$ cat src/rtl/sdm_adc_aurora_pkg.sv
// Shared framing definitions for the SDM/ADC Aurora link (TX packer and RX aggregator).
// Provides frame/word size derivation, tag/payload layout and the TX FSM state type.
package sdm_adc_aurora_pkg;

    localparam int TAG_BIT   = 63;
    localparam int PAYLOAD_W = 63;

    typedef enum logic {
        IDLE = 1'b0,
        SEND = 1'b1
    } state_t;

    function automatic int calc_frame_w(
        input int nch_adc,
        input int adc_cyc,
        input int nch_sdm,
        input int sdm_cyc
    );
        return (adc_cyc / sdm_cyc) * nch_sdm * 2 + nch_adc * 16;
    endfunction

    function automatic int calc_nwords(input int frame_w);
        return (frame_w + PAYLOAD_W - 1) / PAYLOAD_W;
    endfunction

    function automatic int calc_last_bits(input int frame_w);
        return frame_w - PAYLOAD_W * (calc_nwords(frame_w) - 1);
    endfunction

endpackage

$ cat src/rtl/sdm_adc_data_aurora_send_if.sv
// TX AXI-stream bundle toward the Aurora core user interface.
// Signals: tdata[63:0] word, tvalid word valid, tready core accepts word.
interface sdm_adc_data_aurora_send_if;

    logic [63:0] tdata;
    logic        tvalid;
    logic        tready;

    modport master (
        output tdata,
        output tvalid,
        input  tready
    );

    modport slave (
        input  tdata,
        input  tvalid,
        output tready
    );

endinterface

$ cat src/rtl/sdm_adc_frame_fifo2.sv
// Two-entry frame FIFO with simultaneous push/pop and a synchronous flush.
// Ports: clk, rst, flush, push, pop, din; head/second entries, count, full, empty.
module sdm_adc_frame_fifo2 #(
    parameter int W = 510
) (
    input  logic         clk,
    input  logic         rst,
    input  logic         flush,
    input  logic         push,
    input  logic         pop,
    input  logic [W-1:0] din,
    output logic [W-1:0] head,
    output logic [W-1:0] second,
    output logic [1:0]   count,
    output logic         full,
    output logic         empty
);

    logic [W-1:0] mem [2];
    logic         rd_ptr;
    logic         wr_ptr;
    logic [1:0]   cnt;
    logic         push_ok;
    logic         pop_ok;

    assign full  = (cnt == 2'd2);
    assign empty = (cnt == 2'd0);
    assign count = cnt;
    assign head   = mem[rd_ptr];
    assign second = mem[~rd_ptr];

    // A pop in the same cycle frees the slot the push lands in.
    assign pop_ok  = pop && !empty;
    assign push_ok = push && (!full || pop_ok);

    always_ff @(posedge clk) begin
        if (push_ok && !rst && !flush) begin
            mem[wr_ptr] <= din;
        end
    end

    always_ff @(posedge clk) begin
        if (rst || flush) begin
            rd_ptr <= 1'b0;
            wr_ptr <= 1'b0;
            cnt    <= 2'd0;
        end else begin
            if (push_ok) begin
                wr_ptr <= ~wr_ptr;
            end
            if (pop_ok) begin
                rd_ptr <= ~rd_ptr;
            end
            unique case ({push_ok, pop_ok})
                2'b10:   cnt <= cnt + 2'd1;
                2'b01:   cnt <= cnt - 2'd1;
                default: cnt <= cnt;
            endcase
        end
    end

endmodule

$ cat src/rtl/sdm_adc_data_aurora_send.sv
// Packs one SDM/ADC frame per ADC period into 64-bit Aurora words, bit 63 tags the last word.
// Ports: CLK, RESET (sync, high), DIN/DIN_VALID frame in, CHANNEL_UP, s_axi_tx (master),
// FIFO_FULL, sticky OVERFLOW; FRAME_DROP_CNT[15:0] when SDM_ADC_AURORA_SEND_DROP_CNT_EN is defined.
module sdm_adc_data_aurora_send
    import sdm_adc_aurora_pkg::*;
#(
    parameter int NCH_ADC = 20,
    parameter int ADC_CYC = 20,
    parameter int NCH_SDM = 19,
    parameter int SDM_CYC = 4
) (
    input  logic                  CLK,
    input  logic                  RESET,
    input  logic [511:0]          DIN,
    input  logic                  DIN_VALID,
    input  logic                  CHANNEL_UP,
    sdm_adc_data_aurora_send_if.master s_axi_tx,
    output logic                  FIFO_FULL,
    output logic                  OVERFLOW
`ifdef SDM_ADC_AURORA_SEND_DROP_CNT_EN
    ,
    output logic [15:0]           FRAME_DROP_CNT
`endif
);

    localparam int FRAME_W   = calc_frame_w(NCH_ADC, ADC_CYC, NCH_SDM, SDM_CYC);
    localparam int NWORDS    = calc_nwords(FRAME_W);
    localparam int LAST_BITS = calc_last_bits(FRAME_W);
    localparam int EXT_W     = FRAME_W + (PAYLOAD_W - LAST_BITS);
    localparam int WCNT_W    = (NWORDS > 1) ? $clog2(NWORDS) : 1;
    localparam logic [WCNT_W-1:0] WCNT_LAST = WCNT_W'(NWORDS - 1);

    state_t              state;
    logic [WCNT_W-1:0]   wcnt;
    logic [63:0]         tdata_q;
    logic                tvalid_q;
    logic                overflow_q;

    logic [FRAME_W-1:0]  head_frame;
    logic [FRAME_W-1:0]  second_frame;
    logic [FRAME_W-1:0]  next_frame;
    logic [FRAME_W-1:0]  sel_frame;
    logic [EXT_W-1:0]    sel_ext;
    logic [WCNT_W-1:0]   sel_k;
    logic [63:0]         sel_word;
    logic [1:0]          fifo_count;
    logic                fifo_full;
    logic                fifo_empty;

    logic hs;
    logic wcnt_last;
    logic pop;
    logic push_req;
    logic push;
    logic drop;
    logic more;

    if (FRAME_W < 512) begin : g_unused
        logic unused_din;
        assign unused_din = ^DIN[511:FRAME_W];
    end

    assign s_axi_tx.tdata  = tdata_q;
    assign s_axi_tx.tvalid = tvalid_q;
    assign FIFO_FULL       = fifo_full;
    assign OVERFLOW        = overflow_q;

    assign hs        = (state == SEND) && tvalid_q && s_axi_tx.tready;
    assign wcnt_last = (wcnt == WCNT_LAST);
    assign pop       = hs && wcnt_last && CHANNEL_UP;
    assign push_req  = DIN_VALID && CHANNEL_UP;
    assign push      = push_req && (!fifo_full || pop);
    assign drop      = push_req && fifo_full && !pop;

    // After a pop the new head is either the second entry or the frame
    // being pushed right now into a single-occupancy buffer.
    assign more       = (fifo_count == 2'd2) || ((fifo_count == 2'd1) && push);
    assign next_frame = (fifo_count == 2'd2) ? second_frame : DIN[FRAME_W-1:0];

    sdm_adc_frame_fifo2 #(
        .W (FRAME_W)
    ) u_fifo (
        .clk    (CLK),
        .rst    (RESET),
        .flush  (!CHANNEL_UP),
        .push   (push),
        .pop    (pop),
        .din    (DIN[FRAME_W-1:0]),
        .head   (head_frame),
        .second (second_frame),
        .count  (fifo_count),
        .full   (fifo_full),
        .empty  (fifo_empty)
    );

    // Word to load on the next transfer: the following word of the head
    // frame, or word 0 of whichever frame becomes current.
    always_comb begin
        sel_frame = head_frame;
        sel_k     = '0;
        if (hs && !wcnt_last) begin
            sel_k = wcnt + WCNT_W'(1);
        end else if (hs && wcnt_last) begin
            sel_frame = next_frame;
        end
        // Zero padding makes the unused upper bits of the last word 0.
        sel_ext  = EXT_W'(sel_frame);
        sel_word = '0;
        sel_word[PAYLOAD_W-1:0] = sel_ext[int'(sel_k) * PAYLOAD_W +: PAYLOAD_W];
        sel_word[TAG_BIT]       = (sel_k == WCNT_LAST);
    end

    always_ff @(posedge CLK) begin
        if (RESET) begin
            state    <= IDLE;
            wcnt     <= '0;
            tdata_q  <= '0;
            tvalid_q <= 1'b0;
        end else if (!CHANNEL_UP) begin
            state    <= IDLE;
            wcnt     <= '0;
            tdata_q  <= '0;
            tvalid_q <= 1'b0;
        end else begin
            case (state)
                IDLE: begin
                    if (!fifo_empty) begin
                        state    <= SEND;
                        wcnt     <= '0;
                        tdata_q  <= sel_word;
                        tvalid_q <= 1'b1;
                    end
                end
                SEND: begin
                    if (hs) begin
                        if (!wcnt_last) begin
                            wcnt    <= wcnt + WCNT_W'(1);
                            tdata_q <= sel_word;
                        end else if (more) begin
                            wcnt    <= '0;
                            tdata_q <= sel_word;
                        end else begin
                            state    <= IDLE;
                            wcnt     <= '0;
                            tvalid_q <= 1'b0;
                        end
                    end
                end
            endcase
        end
    end

    always_ff @(posedge CLK) begin
        if (RESET) begin
            overflow_q <= 1'b0;
        end else if (drop) begin
            overflow_q <= 1'b1;
        end
    end

`ifdef SDM_ADC_AURORA_SEND_DROP_CNT_EN
    always_ff @(posedge CLK) begin
        if (RESET) begin
            FRAME_DROP_CNT <= '0;
        end else if (drop && (FRAME_DROP_CNT != 16'hFFFF)) begin
            FRAME_DROP_CNT <= FRAME_DROP_CNT + 16'd1;
        end
    end
`endif

endmodule

$ cat src/flat_wrapper.sv
// flat-port wrapper written by rule: the top's interface ports become plain ports
module sdm_adc_data_aurora_send_flat import sdm_adc_aurora_pkg::*;
#(
    parameter int NCH_ADC = 20,
    parameter int ADC_CYC = 20,
    parameter int NCH_SDM = 19,
    parameter int SDM_CYC = 4
)
  (CLK, RESET, DIN, DIN_VALID, CHANNEL_UP, FIFO_FULL, OVERFLOW, s_axi_tx_tdata, s_axi_tx_tvalid, s_axi_tx_tready);
  sdm_adc_data_aurora_send_if s_axi_tx_i ();
  input  logic CLK;
  input  logic RESET;
  input  logic [511:0] DIN;
  input  logic DIN_VALID;
  input  logic CHANNEL_UP;
  output logic FIFO_FULL;
  output logic OVERFLOW;
  output wire logic [$bits(s_axi_tx_i.tdata)-1:0] s_axi_tx_tdata;
  output wire logic [$bits(s_axi_tx_i.tvalid)-1:0] s_axi_tx_tvalid;
  input wire logic [$bits(s_axi_tx_i.tready)-1:0] s_axi_tx_tready;
  assign s_axi_tx_tdata = s_axi_tx_i.tdata;
  assign s_axi_tx_tvalid = s_axi_tx_i.tvalid;
  assign s_axi_tx_i.tready = s_axi_tx_tready;
  sdm_adc_data_aurora_send #(.NCH_ADC(NCH_ADC), .ADC_CYC(ADC_CYC), .NCH_SDM(NCH_SDM), .SDM_CYC(SDM_CYC)) u_core (.CLK(CLK), .RESET(RESET), .DIN(DIN), .DIN_VALID(DIN_VALID), .CHANNEL_UP(CHANNEL_UP), .s_axi_tx(s_axi_tx_i), .FIFO_FULL(FIFO_FULL), .OVERFLOW(OVERFLOW));
endmodule
$ cat config.mk
export PLATFORM = asap7
export DESIGN_NAME = sdm_adc_data_aurora_send_flat
export DESIGN_NICKNAME = d
export VERILOG_FILES = /design/src/rtl/sdm_adc_aurora_pkg.sv /design/src/rtl/sdm_adc_data_aurora_send_if.sv /design/src/rtl/sdm_adc_frame_fifo2.sv /design/src/rtl/sdm_adc_data_aurora_send.sv /design/src/flat_wrapper.sv
export SDC_FILE = /design/constraint.sdc
export NUM_CORES = 1
export LEC_CHECK = 0
export BUFFER_PORTS_ARGS = -buffer_cell BUFx4_ASAP7_75t_R
export CORE_ASPECT_RATIO = 0.8
export CORE_MARGIN = 1
export CORE_UTILIZATION = 50
export CORNER = BC
export CTS_BUF_LIST = BUFx16f_ASAP7_75t_R
export CTS_CLUSTER_SIZE = 16
export DETAILED_ROUTE_END_ITERATION = 8
export PLACE_DENSITY_LB_ADDON = 0.3
export SYNTH_ARGS = -nofsm -noshare
export SYNTH_HDL_FRONTEND = slang
export SYNTH_SLANG_ARGS = --single-unit
export TNS_END_PERCENT = 30
$ cat constraint.sdc
# times in ps, capacitances in fF
create_clock -name CLK -period 300 [get_ports CLK]
set_clock_uncertainty 10 [all_clocks]
set_input_delay 30 -clock CLK [delete_from_list [all_inputs] [get_ports CLK]]
set_output_delay 30 -clock CLK [all_outputs]
set_load 0.5 [all_outputs]
==> metrics, run 1 <==
filler instances 6,966; mean post-synth cell area 0.127 sq um; status finished, violations left; drt initial violations 1,786; clk sink count 1,096; core area 1550 sq um; H-tree Lvls 3; DIE WIDTH 46.3 microns; largest cells by area after synthesis DFFHQNx1 (41%), AO21x1 (17%), NOR2x1 (13%); DRC 0; combinational family with the most area after synthesis compound AO/OA/AOI/OAI gates; drt wl/cell 2.67 microns; worst-margin pin slew 306 ps; row count 130; DIE AREA 1730 sq um; diode count 0; Compound-Gate Fraction of Synth Area 31.8%; Final Critical Period 352 ps; total number of vias 71,812; initial core utilization 50.5%; Crit Path Max Fanout 114; Ports 584; Max Fclk 2.84 GHz; vias in the first global route 58,905; placer congestion estimate 0.583; worst setup path class reg -> reg; CTS tree built; Synth top area share 40.8%; Yosys cell types 36; setup violators final 70; relative slew slack 4.39%; Clock Tree Buf Depth 3; Adder-Cell Fraction of Synth Area 0%; simple logic cell fraction of the synthesized area 19.6%; Final ANT Viol Nets 0; Chip Height 37.4 microns; P per Cell Area 18,000 nW/um^2; largest net degree at the start of global routing 115; GRT Total Usage 15.3%; sequential cell area fraction in the yosys report 40.8%; syn nets 6,688; cts bufs inserted 78; Worst-Skew Late Latency 75 ps; max-capacitance violation count 0; Synth Cell Area 784 sq um; Post-synth top flop DFFHQNx1; final worst slack -52.2 ps; final wirelength 25.0 mm; crit start category flop; fin util 67.6%; slowest stage delay, CP 57 ps; critical path's slowest cell AO221x1; final hold vios 0; Critical Path AT 402 ps; CP required 350 ps; Layout Cells excl Fill 9,344; Area Overhead vs Synth 33.9%; CP Capture Type flop; Synth Register Bits 1,096; post-synthesis async set-or-reset flop share 0%; Synth area leader DFFHQNx1; clock-pin slew on the worst setup and hold paths 15 ps; layout cell share with drive strength beyond 1 47.7%; # port buffers 581; Syn Inst Count 6,171; Clock Tree Root BUFx16f; RSZ-0062 raised after global routing true; Pre-antenna DRT Iters 5; Cells after DPL 6,729; Max IR drop VDD 0.00843 V; Final Cycle Share 117%; xor and xnor area share after synthesis 0.0614%; Cell Chain, Critical Path BUFx6f > XOR2x2 > BUFx24 > AO221x1 > OA211x2 > OAI21x1 > AO32x1; grt ovf 0; DP HPWL 14.7 mm; post-DR vias/cell 7.69; HP Class in -> reg; YS warnings 1; max-slew violation count 0; Nets 9,521; violated checks setup timing; Lkg Pwr 660 nW; first-pass GRT wire length 33.4 mm
## final timing paths
kind | startpoint | end | slack [ps] | cells after the start
setup / recovery | u_core.wcnt[0] | u_core.s_axi_tx.tdata[48] | -52 | 7
hold reg to reg | u_core.s_axi_tx.tdata[60] | u_core.s_axi_tx.tdata[60] | 26 | 1
setup reg to reg | u_core.wcnt[0] | u_core.s_axi_tx.tdata[48] | -52 | 7
hold / removal | DIN[10] | u_core.u_fifo.mem[1][10] | 4 | 5
## worst max-delay path: cells and delay by family, from the launching register on
kind                      cells  cell delay [ps]
DFF                           1               51
buffers and inverters         2               42
xor gates and xnor gates      1               24
AOI/OAI and AO/OA             4              115
## flip-flops by register name, indices dropped and copies added, names as in the netlist, named ones only
register / cells
u_core.u_fifo.count: 2
u_core.state: 1
u_core.s_axi_tx.tdata: 64
u_core.wcnt: 4
u_core.OVERFLOW: 1
u_core.u_fifo.mem: 1020
u_core.u_fifo.wr_ptr: 1
u_core.u_fifo.rd_ptr: 1
u_core.s_axi_tx.tvalid: 1
## stage by stage
stage          hold WS, ps  total power, W  TNS [ps]  instance area [sq um]  worst slack, ps
4_1_cts              -46.2          0.0181         0                    962             1.82
3_3_place_gp          25.4          0.0130      -110                    835            -9.58
6_report              3.81          0.0189     -2273                   1050            -52.2
5_1_grt             -0.712          0.0193     -1916                   1050            -50.8
3_5_place_dp          25.5          0.0130      -120                    835            -11.8
2_1_floorplan         23.6          0.0123         0                    784             33.8
## final cells by class
class                           count  area [sq um]  share of cell area, %
Timing Repair Buffer             3324           275                   26.2
Inverter                          283          12.5                   1.19
Clock buffer                       79          25.3                   2.41
Tap cell                          326          9.51                  0.906
Multi-Input combinational cell   4221           405                   38.6
Clock inverter                     15          2.77                  0.264
Sequential cell                  1096           320                   30.5
## where the power goes
group	switching, W	total, W	leakage (nW)	internal [W]
logic	0.00198	0.00558	465	0.00360
registers	0.00107	0.00877	168	0.00770
clock network	0.00215	0.00459	27.2	0.00244
## placed cells by master, fill, tap and decap left out, types with 188 or more instances in the layout
cell	count
BUFx2	2493
AO21x1	1490
NOR2x1	1133
DFFHQNx1	1090
BUFx4	581
OA211x2	336
INVx1	286
AND2x2	268
AO221x1	229
NAND2x1	226
OA21x2	188
## synthesized netlist by cell type (all sizes together) (3+ instances only)
library cell	instances
AO22	3
AND3	7
OR4	15
NAND2	226
OR3	15
OR2	63
AO21	1490
NOR2	1143
AOI21	18
OA21	188
BUF	571
AND4	10
AOI22	12
AO32	61
DFFHQN	1096
OAI21	117
AO31	3
OA211	336
AND2	269
OA31	4
INV	283
AO221	229
## layer usage
metal / track usage [%] / up-vias / routed length (microns)
M7: 0.0578 / - / 10
M6: 0 / 4 / 3
M5: 5.30 / 8 / 1230
M4: 3.85 / 980 / 2910
M3: 33.0 / 5889 / 13100
M2: 31.9 / 38105 / 7700
M1: - / 26826 / -
## what timing repair did
| item | in CTS | in global routing |
|---|---|---|
| pin swaps | 0 | 17 |
| cloned | 0 | 6 |
| setup endpoints to repair | 3 | 170 |
| hold endpoints to repair | 1037 | 564 |
| hold buffers | 1365 | 1129 |
| setup buffers | 0 | 21 |
| gates resized for setup | 2 | 30 |
## logic make-up (layout without fill, tap and decap cells)
kind of cell / Yosys count / count (layout)
AO/OA/AOI/OAI: 2466 / 2466
buffers and inverters: 854 / 3701
flip-flops: 1096 / 1096
AND/OR/NAND/NOR: 1752 / 1752
XOR/XNOR: 3 / 3
(Power assumes the default switching activity.)
==> inputs of run 2 (changes only) <==
clock period = 400 ps   (was 300 ps; I/O delays follow)
==> run 2 against run 1 <==
The run now ends clean. Design area shrank 4.9%. Core utilization decreased by 3.3 points. Worst setup slack gained 58 ps. Via count fell by 6.6%. First-iteration DRC count is 1.1% lower. Largest power group unchanged. Die area did not move. Sequential cell count is the same. Fmax fell by 11%.
==> metrics, run 2 (synthesis results as in run 1) <==
GRT Total Usage 14.9%; max reg flops 1,020; Worst-Skew Late Latency 75 ps; P_sw 0.00375 W; clock share of power 24.3%; Pre-antenna DRT Iters 5; grt ovf 0; Logic pwr share 28.6%; DP HPWL 14.1 mm; Max Fclk 2.54 GHz; H-tree Lvls 3; Layout Cells excl Fill 8,756; DRC 0; setup violators final 0; wire length on M4 2.47 mm; CP required 453 ps; post-DR vias/cell 7.66; critical path's slowest cell OA211x2; diode count 0; CTS tree built; status finished, final reports clean; Chip Height 37.4 microns; placer congestion estimate 0.574; slowest stage delay, CP 52 ps; CP Capture Type flop; Post-CTS Setup Repair Bufs 0; initial core utilization 50.5%; Largest Register u_core.u_fifo.mem; Int Power 0.0102 W; post-cts sizing count 0; worst setup path class reg -> reg; P per Cell Area 14,000 nW/um^2; max-slew violation count 0; DIE AREA 1730 sq um; reg-to-reg setup timing slack 6 ps; Switching Share 27.0%; crit path buf inv count 4; pre-CTS setup slack 46.3 ps; Final Cycle Share 98.6%; Critical Path AT 448 ps; first-pass GRT wire length 32.8 mm; Lkg Pwr 614 nW; final wirelength 23.1 mm; Clock Tree Root BUFx16f; DIE WIDTH 46.3 microns; Pwr Total 0.0139 W; Final Critical Period 394 ps; total number of vias 67,058; RSZ-0062 raised after global routing false; layout cell share with drive strength beyond 1 43.9%; largest net degree at the start of global routing 103; cts bufs inserted 78; final hold vios 0; relative slew slack 12.8%; Area Overhead vs Synth 27.3%; Final Cell Area 998 sq um; core area 1550 sq um; commonest non-fill, non-tap cell in the layout BUFx2; Max IR drop VDD 0.00673 V; Nets 8,936; flip-flop and latch area 320 sq um; Final ANT Viol Nets 0; Cell Chain, Critical Path INVx1 > AND4x2 > AND2x2 > OA211x2 > BUFx6f > BUFx24 > NOR2x1 > AO21x1 > BUFx2; most frequent cells in the layout BUFx2 (1,996), AO21x1 (1,490), NOR2x1 (1,142); area of the multi-input gates 404 sq um; # port buffers 581; routed wl M3 12.0 mm; sequential power share 47.1%; Ports 584; Clock Tree Buf Depth 3; Cells after DPL 6,669; clk sink count 1,096; drt wl/cell 2.64 microns; crit start category flop; worst-margin pin slew 279 ps; final worst slack 5.64 ps; Routed M2 length 7.58 mm; clock-pin slew on the worst setup and hold paths 11 ps; HP Class in -> reg; max-capacitance violation count 0; drt initial violations 1,766; setup TNS after final layout 0 ps; filler instances 7,331; DP Area 825 sq um; Top Family by Delay on Critical Path simple AND/OR/NAND/NOR gates; row count 130; hold buffer count at cts 1,355; vias in the first global route 57,902; Crit Path Max Fanout 58
## run 2: cell count changes in the layout (fill, tap and decap cells not counted), moves of 3 or more
cell	previous run	this run
BUFx2	2493	1996
BUFx3	133	98
BUFx6f	90	56
NOR2x1	1133	1142
NOR2x2	10	1
BUFx12f	6	0
BUFx16f	84	79
BUFx24	13	8
BUFx4f	3	0
DFFHQNx1	1090	1093
DFFHQNx2	4	1
## run 2: per-layer routing
metal | global-route usage (%) | up-vias | part of all wire (%)
M7 | 0 | - | 0
M6 | 0 | 4 | 0.0043
M5 | 5.57 | 12 | 4.7
M4 | 3.69 | 719 | 11
M3 | 31.9 | 4823 | 52
M2 | 31.7 | 35848 | 33
M1 | - | 25652 | -
## run 2: area by class of cell
type                            instances  share of cell area (%)
Clock buffer                           79                    2.54
Clock inverter                         12                   0.168
Inverter                              283                    1.25
Multi-Input combinational cell       4221                    40.5
Sequential cell                      1096                    32.0
Tap cell                              326                   0.953
Timing Repair Buffer                 2739                    22.5
## run 2: power groups by stage
stage	clock, W	sequential [W]	combinational [W]
after floorplan	0	0.00659	0.00267
after global placement	0	0.00664	0.00308
after detailed placement	0	0.00665	0.00310
after CTS	0.00338	0.00655	0.00368
after global routing	0.00351	0.00661	0.00414
final	0.00338	0.00656	0.00399
## run 2: per-stage QoR
step	util, %	hold WS, ps
finish	64.3	2.09
global route	64.3	-0.481
CTS	61.3	-34.0
detailed placement	53.2	25.7
global placement	53.2	25.3
floorplan	-	24.4
## run 2: final timing paths
kind | end | start | cells past startpoint
min reg2reg | u_core.s_axi_tx.tdata[60] | u_core.s_axi_tx.tdata[60] | 1
max reg2reg | u_core.u_fifo.mem[0][218] | u_core.wcnt[3] | 9
min | u_core.u_fifo.mem[1][202] | DIN[202] | 4
max | u_core.u_fifo.mem[0][218] | u_core.wcnt[3] | 9
## run 2: worst min-delay path, delay by kind of cell
family,cells,cell delay (ps)
AOI/OAI and AO/OA,1,14
buffers and inverters,3,42
==> inputs of run 3 (changes only) <==
CORE_ASPECT_RATIO = default   (was 0.8)
HOLD_SLACK_MARGIN = 2.0   (was default)
==> run 3 against run 2 <==
The run now ends with slew limit, setup timing unresolved. Worst hold slack improved by 3.8 ps. Register-to-register slack worse by 86 ps. Critical path type unchanged. Critical path depth down 2. Critical endpoint is now u_core.s_axi_tx.tdata[49]. Worst setup slack got worse by 86 ps. Final cell count rose by 2.3%. Largest cell class unchanged.
==> metrics, run 3 (synthesis results as in run 1) <==
fin util 64.8%; final worst slack -80.7 ps; DRC 0; DP HPWL 14.5 mm; flip-flop and latch area 320 sq um; pre-CTS setup slack 50.7 ps; # port buffers 581; Clock Tree Buf Depth 3; commonest non-fill, non-tap cell in the layout BUFx2; total number of vias 67,993; post-DR vias/cell 7.59; final hold vios 0; drt initial violations 1,590; Final Cycle Share 120%; HP Class in -> reg; P per Cell Area 13,900 nW/um^2; first-pass GRT wire length 33.1 mm; DP Area 826 sq um; area of the multi-input gates 404 sq um; worst setup path class reg -> reg; final wirelength 23.7 mm; core area 1560 sq um; row count 146; crit start category flop; setup TNS after final layout -2011 ps; H-tree Lvls 3; DIE WIDTH 41.6 microns; max-slew violation count 167; layout cell share with drive strength beyond 1 44.9%; Lkg Pwr 621 nW; initial core utilization 50.3%; Ports 584; violated checks slew limit, setup timing; most frequent cells in the layout BUFx2 (2,149), AO21x1 (1,490), NOR2x1 (1,142); Logic pwr share 28.9%; grt ovf 0; CTS tree built; CP Capture Type flop; Clock Tree Root BUFx16f; Final Critical Period 481 ps; Nets 9,092; Max Fclk 2.08 GHz; Area Overhead vs Synth 28.8%; Chip Height 41.6 microns; setup violators final 43; vias in the first global route 58,226; filler instances 7,548; largest net degree at the start of global routing 181; clock share of power 24.3%; GRT Total Usage 15.3%; relative slew slack -95.6%; Int Power 0.0102 W; Final Cell Area 1010 sq um; sequential power share 46.8%; drt wl/cell 2.65 microns; Layout Cells excl Fill 8,954; Critical Path AT 530 ps; Pre-antenna DRT Iters 5; DIE AREA 1730 sq um; P_sw 0.00379 W; Switching Share 27.0%; diode count 0; status finished, violations left; Cells after DPL 6,710; max reg flops 1,020; Largest Register u_core.u_fifo.mem; clock-pin slew on the worst setup and hold paths 12 ps; CP required 449 ps; placer congestion estimate 0.595; max-capacitance violation count 0; Max IR drop VDD 0.00735 V; cts bufs inserted 78; Final ANT Viol Nets 0; Worst-Skew Late Latency 76 ps; clk sink count 1,096; Crit Path Max Fanout 118; worst-margin pin slew 626 ps
## run 3: final cells by class
class                           count  area share (%)
Timing Repair Buffer             2895            23.3
Inverter                          283            1.23
Tap cell                          366            1.06
Clock buffer                       80            2.54
Sequential cell                  1096            31.7
Multi-Input combinational cell   4221            40.0
Clock inverter                     13           0.147
## run 3: metrics by stage
step | hold WS, ps | power [W]
2_1_floorplan | 24.4 | 0.00926
3_3_place_gp | 25.4 | 0.00971
3_5_place_dp | 25.9 | 0.00976
4_1_cts | -33.0 | 0.0136
5_1_grt | 1.77 | 0.0143
6_report | 5.87 | 0.0140
## run 3: path summary, 6_finish.rpt
path,cells after the start,from,end,slack [ps]
hold reg to reg,1,u_core.s_axi_tx.tdata[61],u_core.s_axi_tx.tdata[61],26
setup reg to reg,7,u_core.state,u_core.s_axi_tx.tdata[49],-81
setup / recovery,7,u_core.state,u_core.s_axi_tx.tdata[49],-81
hold / removal,4,DIN[268],u_core.u_fifo.mem[1][268],6
## run 3: worst max-delay path, stage by stage (launching register included)
cell	delay, ps
DFFHQNx1	55
INVx1	17
AND3x4	24
BUFx6f	22
AO221x1	79
OA211x2	30
OAI21x1	13
AO32x1	19
## run 3: metal layers
layer / wire length, microns / share of wire, % / track usage [%]
M2: 7580 / 32 / 32.2
M3: 12200 / 51 / 32.2
M4: 2820 / 12 / 4.68
M5: 1120 / 4.7 / 5.41
M6: 8 / 0.034 / 0
M7: 0 / 0 / 0.0772
## run 3: timing repair
item | CTS | global route
endpoints found under the hold margin | 1032 | 438
setup endpoints to repair | 0 | 26
gates resized for setup | 0 | 1
hold buffers | 1362 | 787
setup buffers | 0 | 2
## run 3: power groups by stage
stage	Clock (W)	Combinational [W]	Sequential (W)
after floorplan	0	0.00267	0.00659
after global placement	0	0.00307	0.00664
after detailed placement	0	0.00311	0.00665
after CTS	0.00340	0.00366	0.00655
after global routing	0.00352	0.00421	0.00661
final	0.00341	0.00405	0.00656
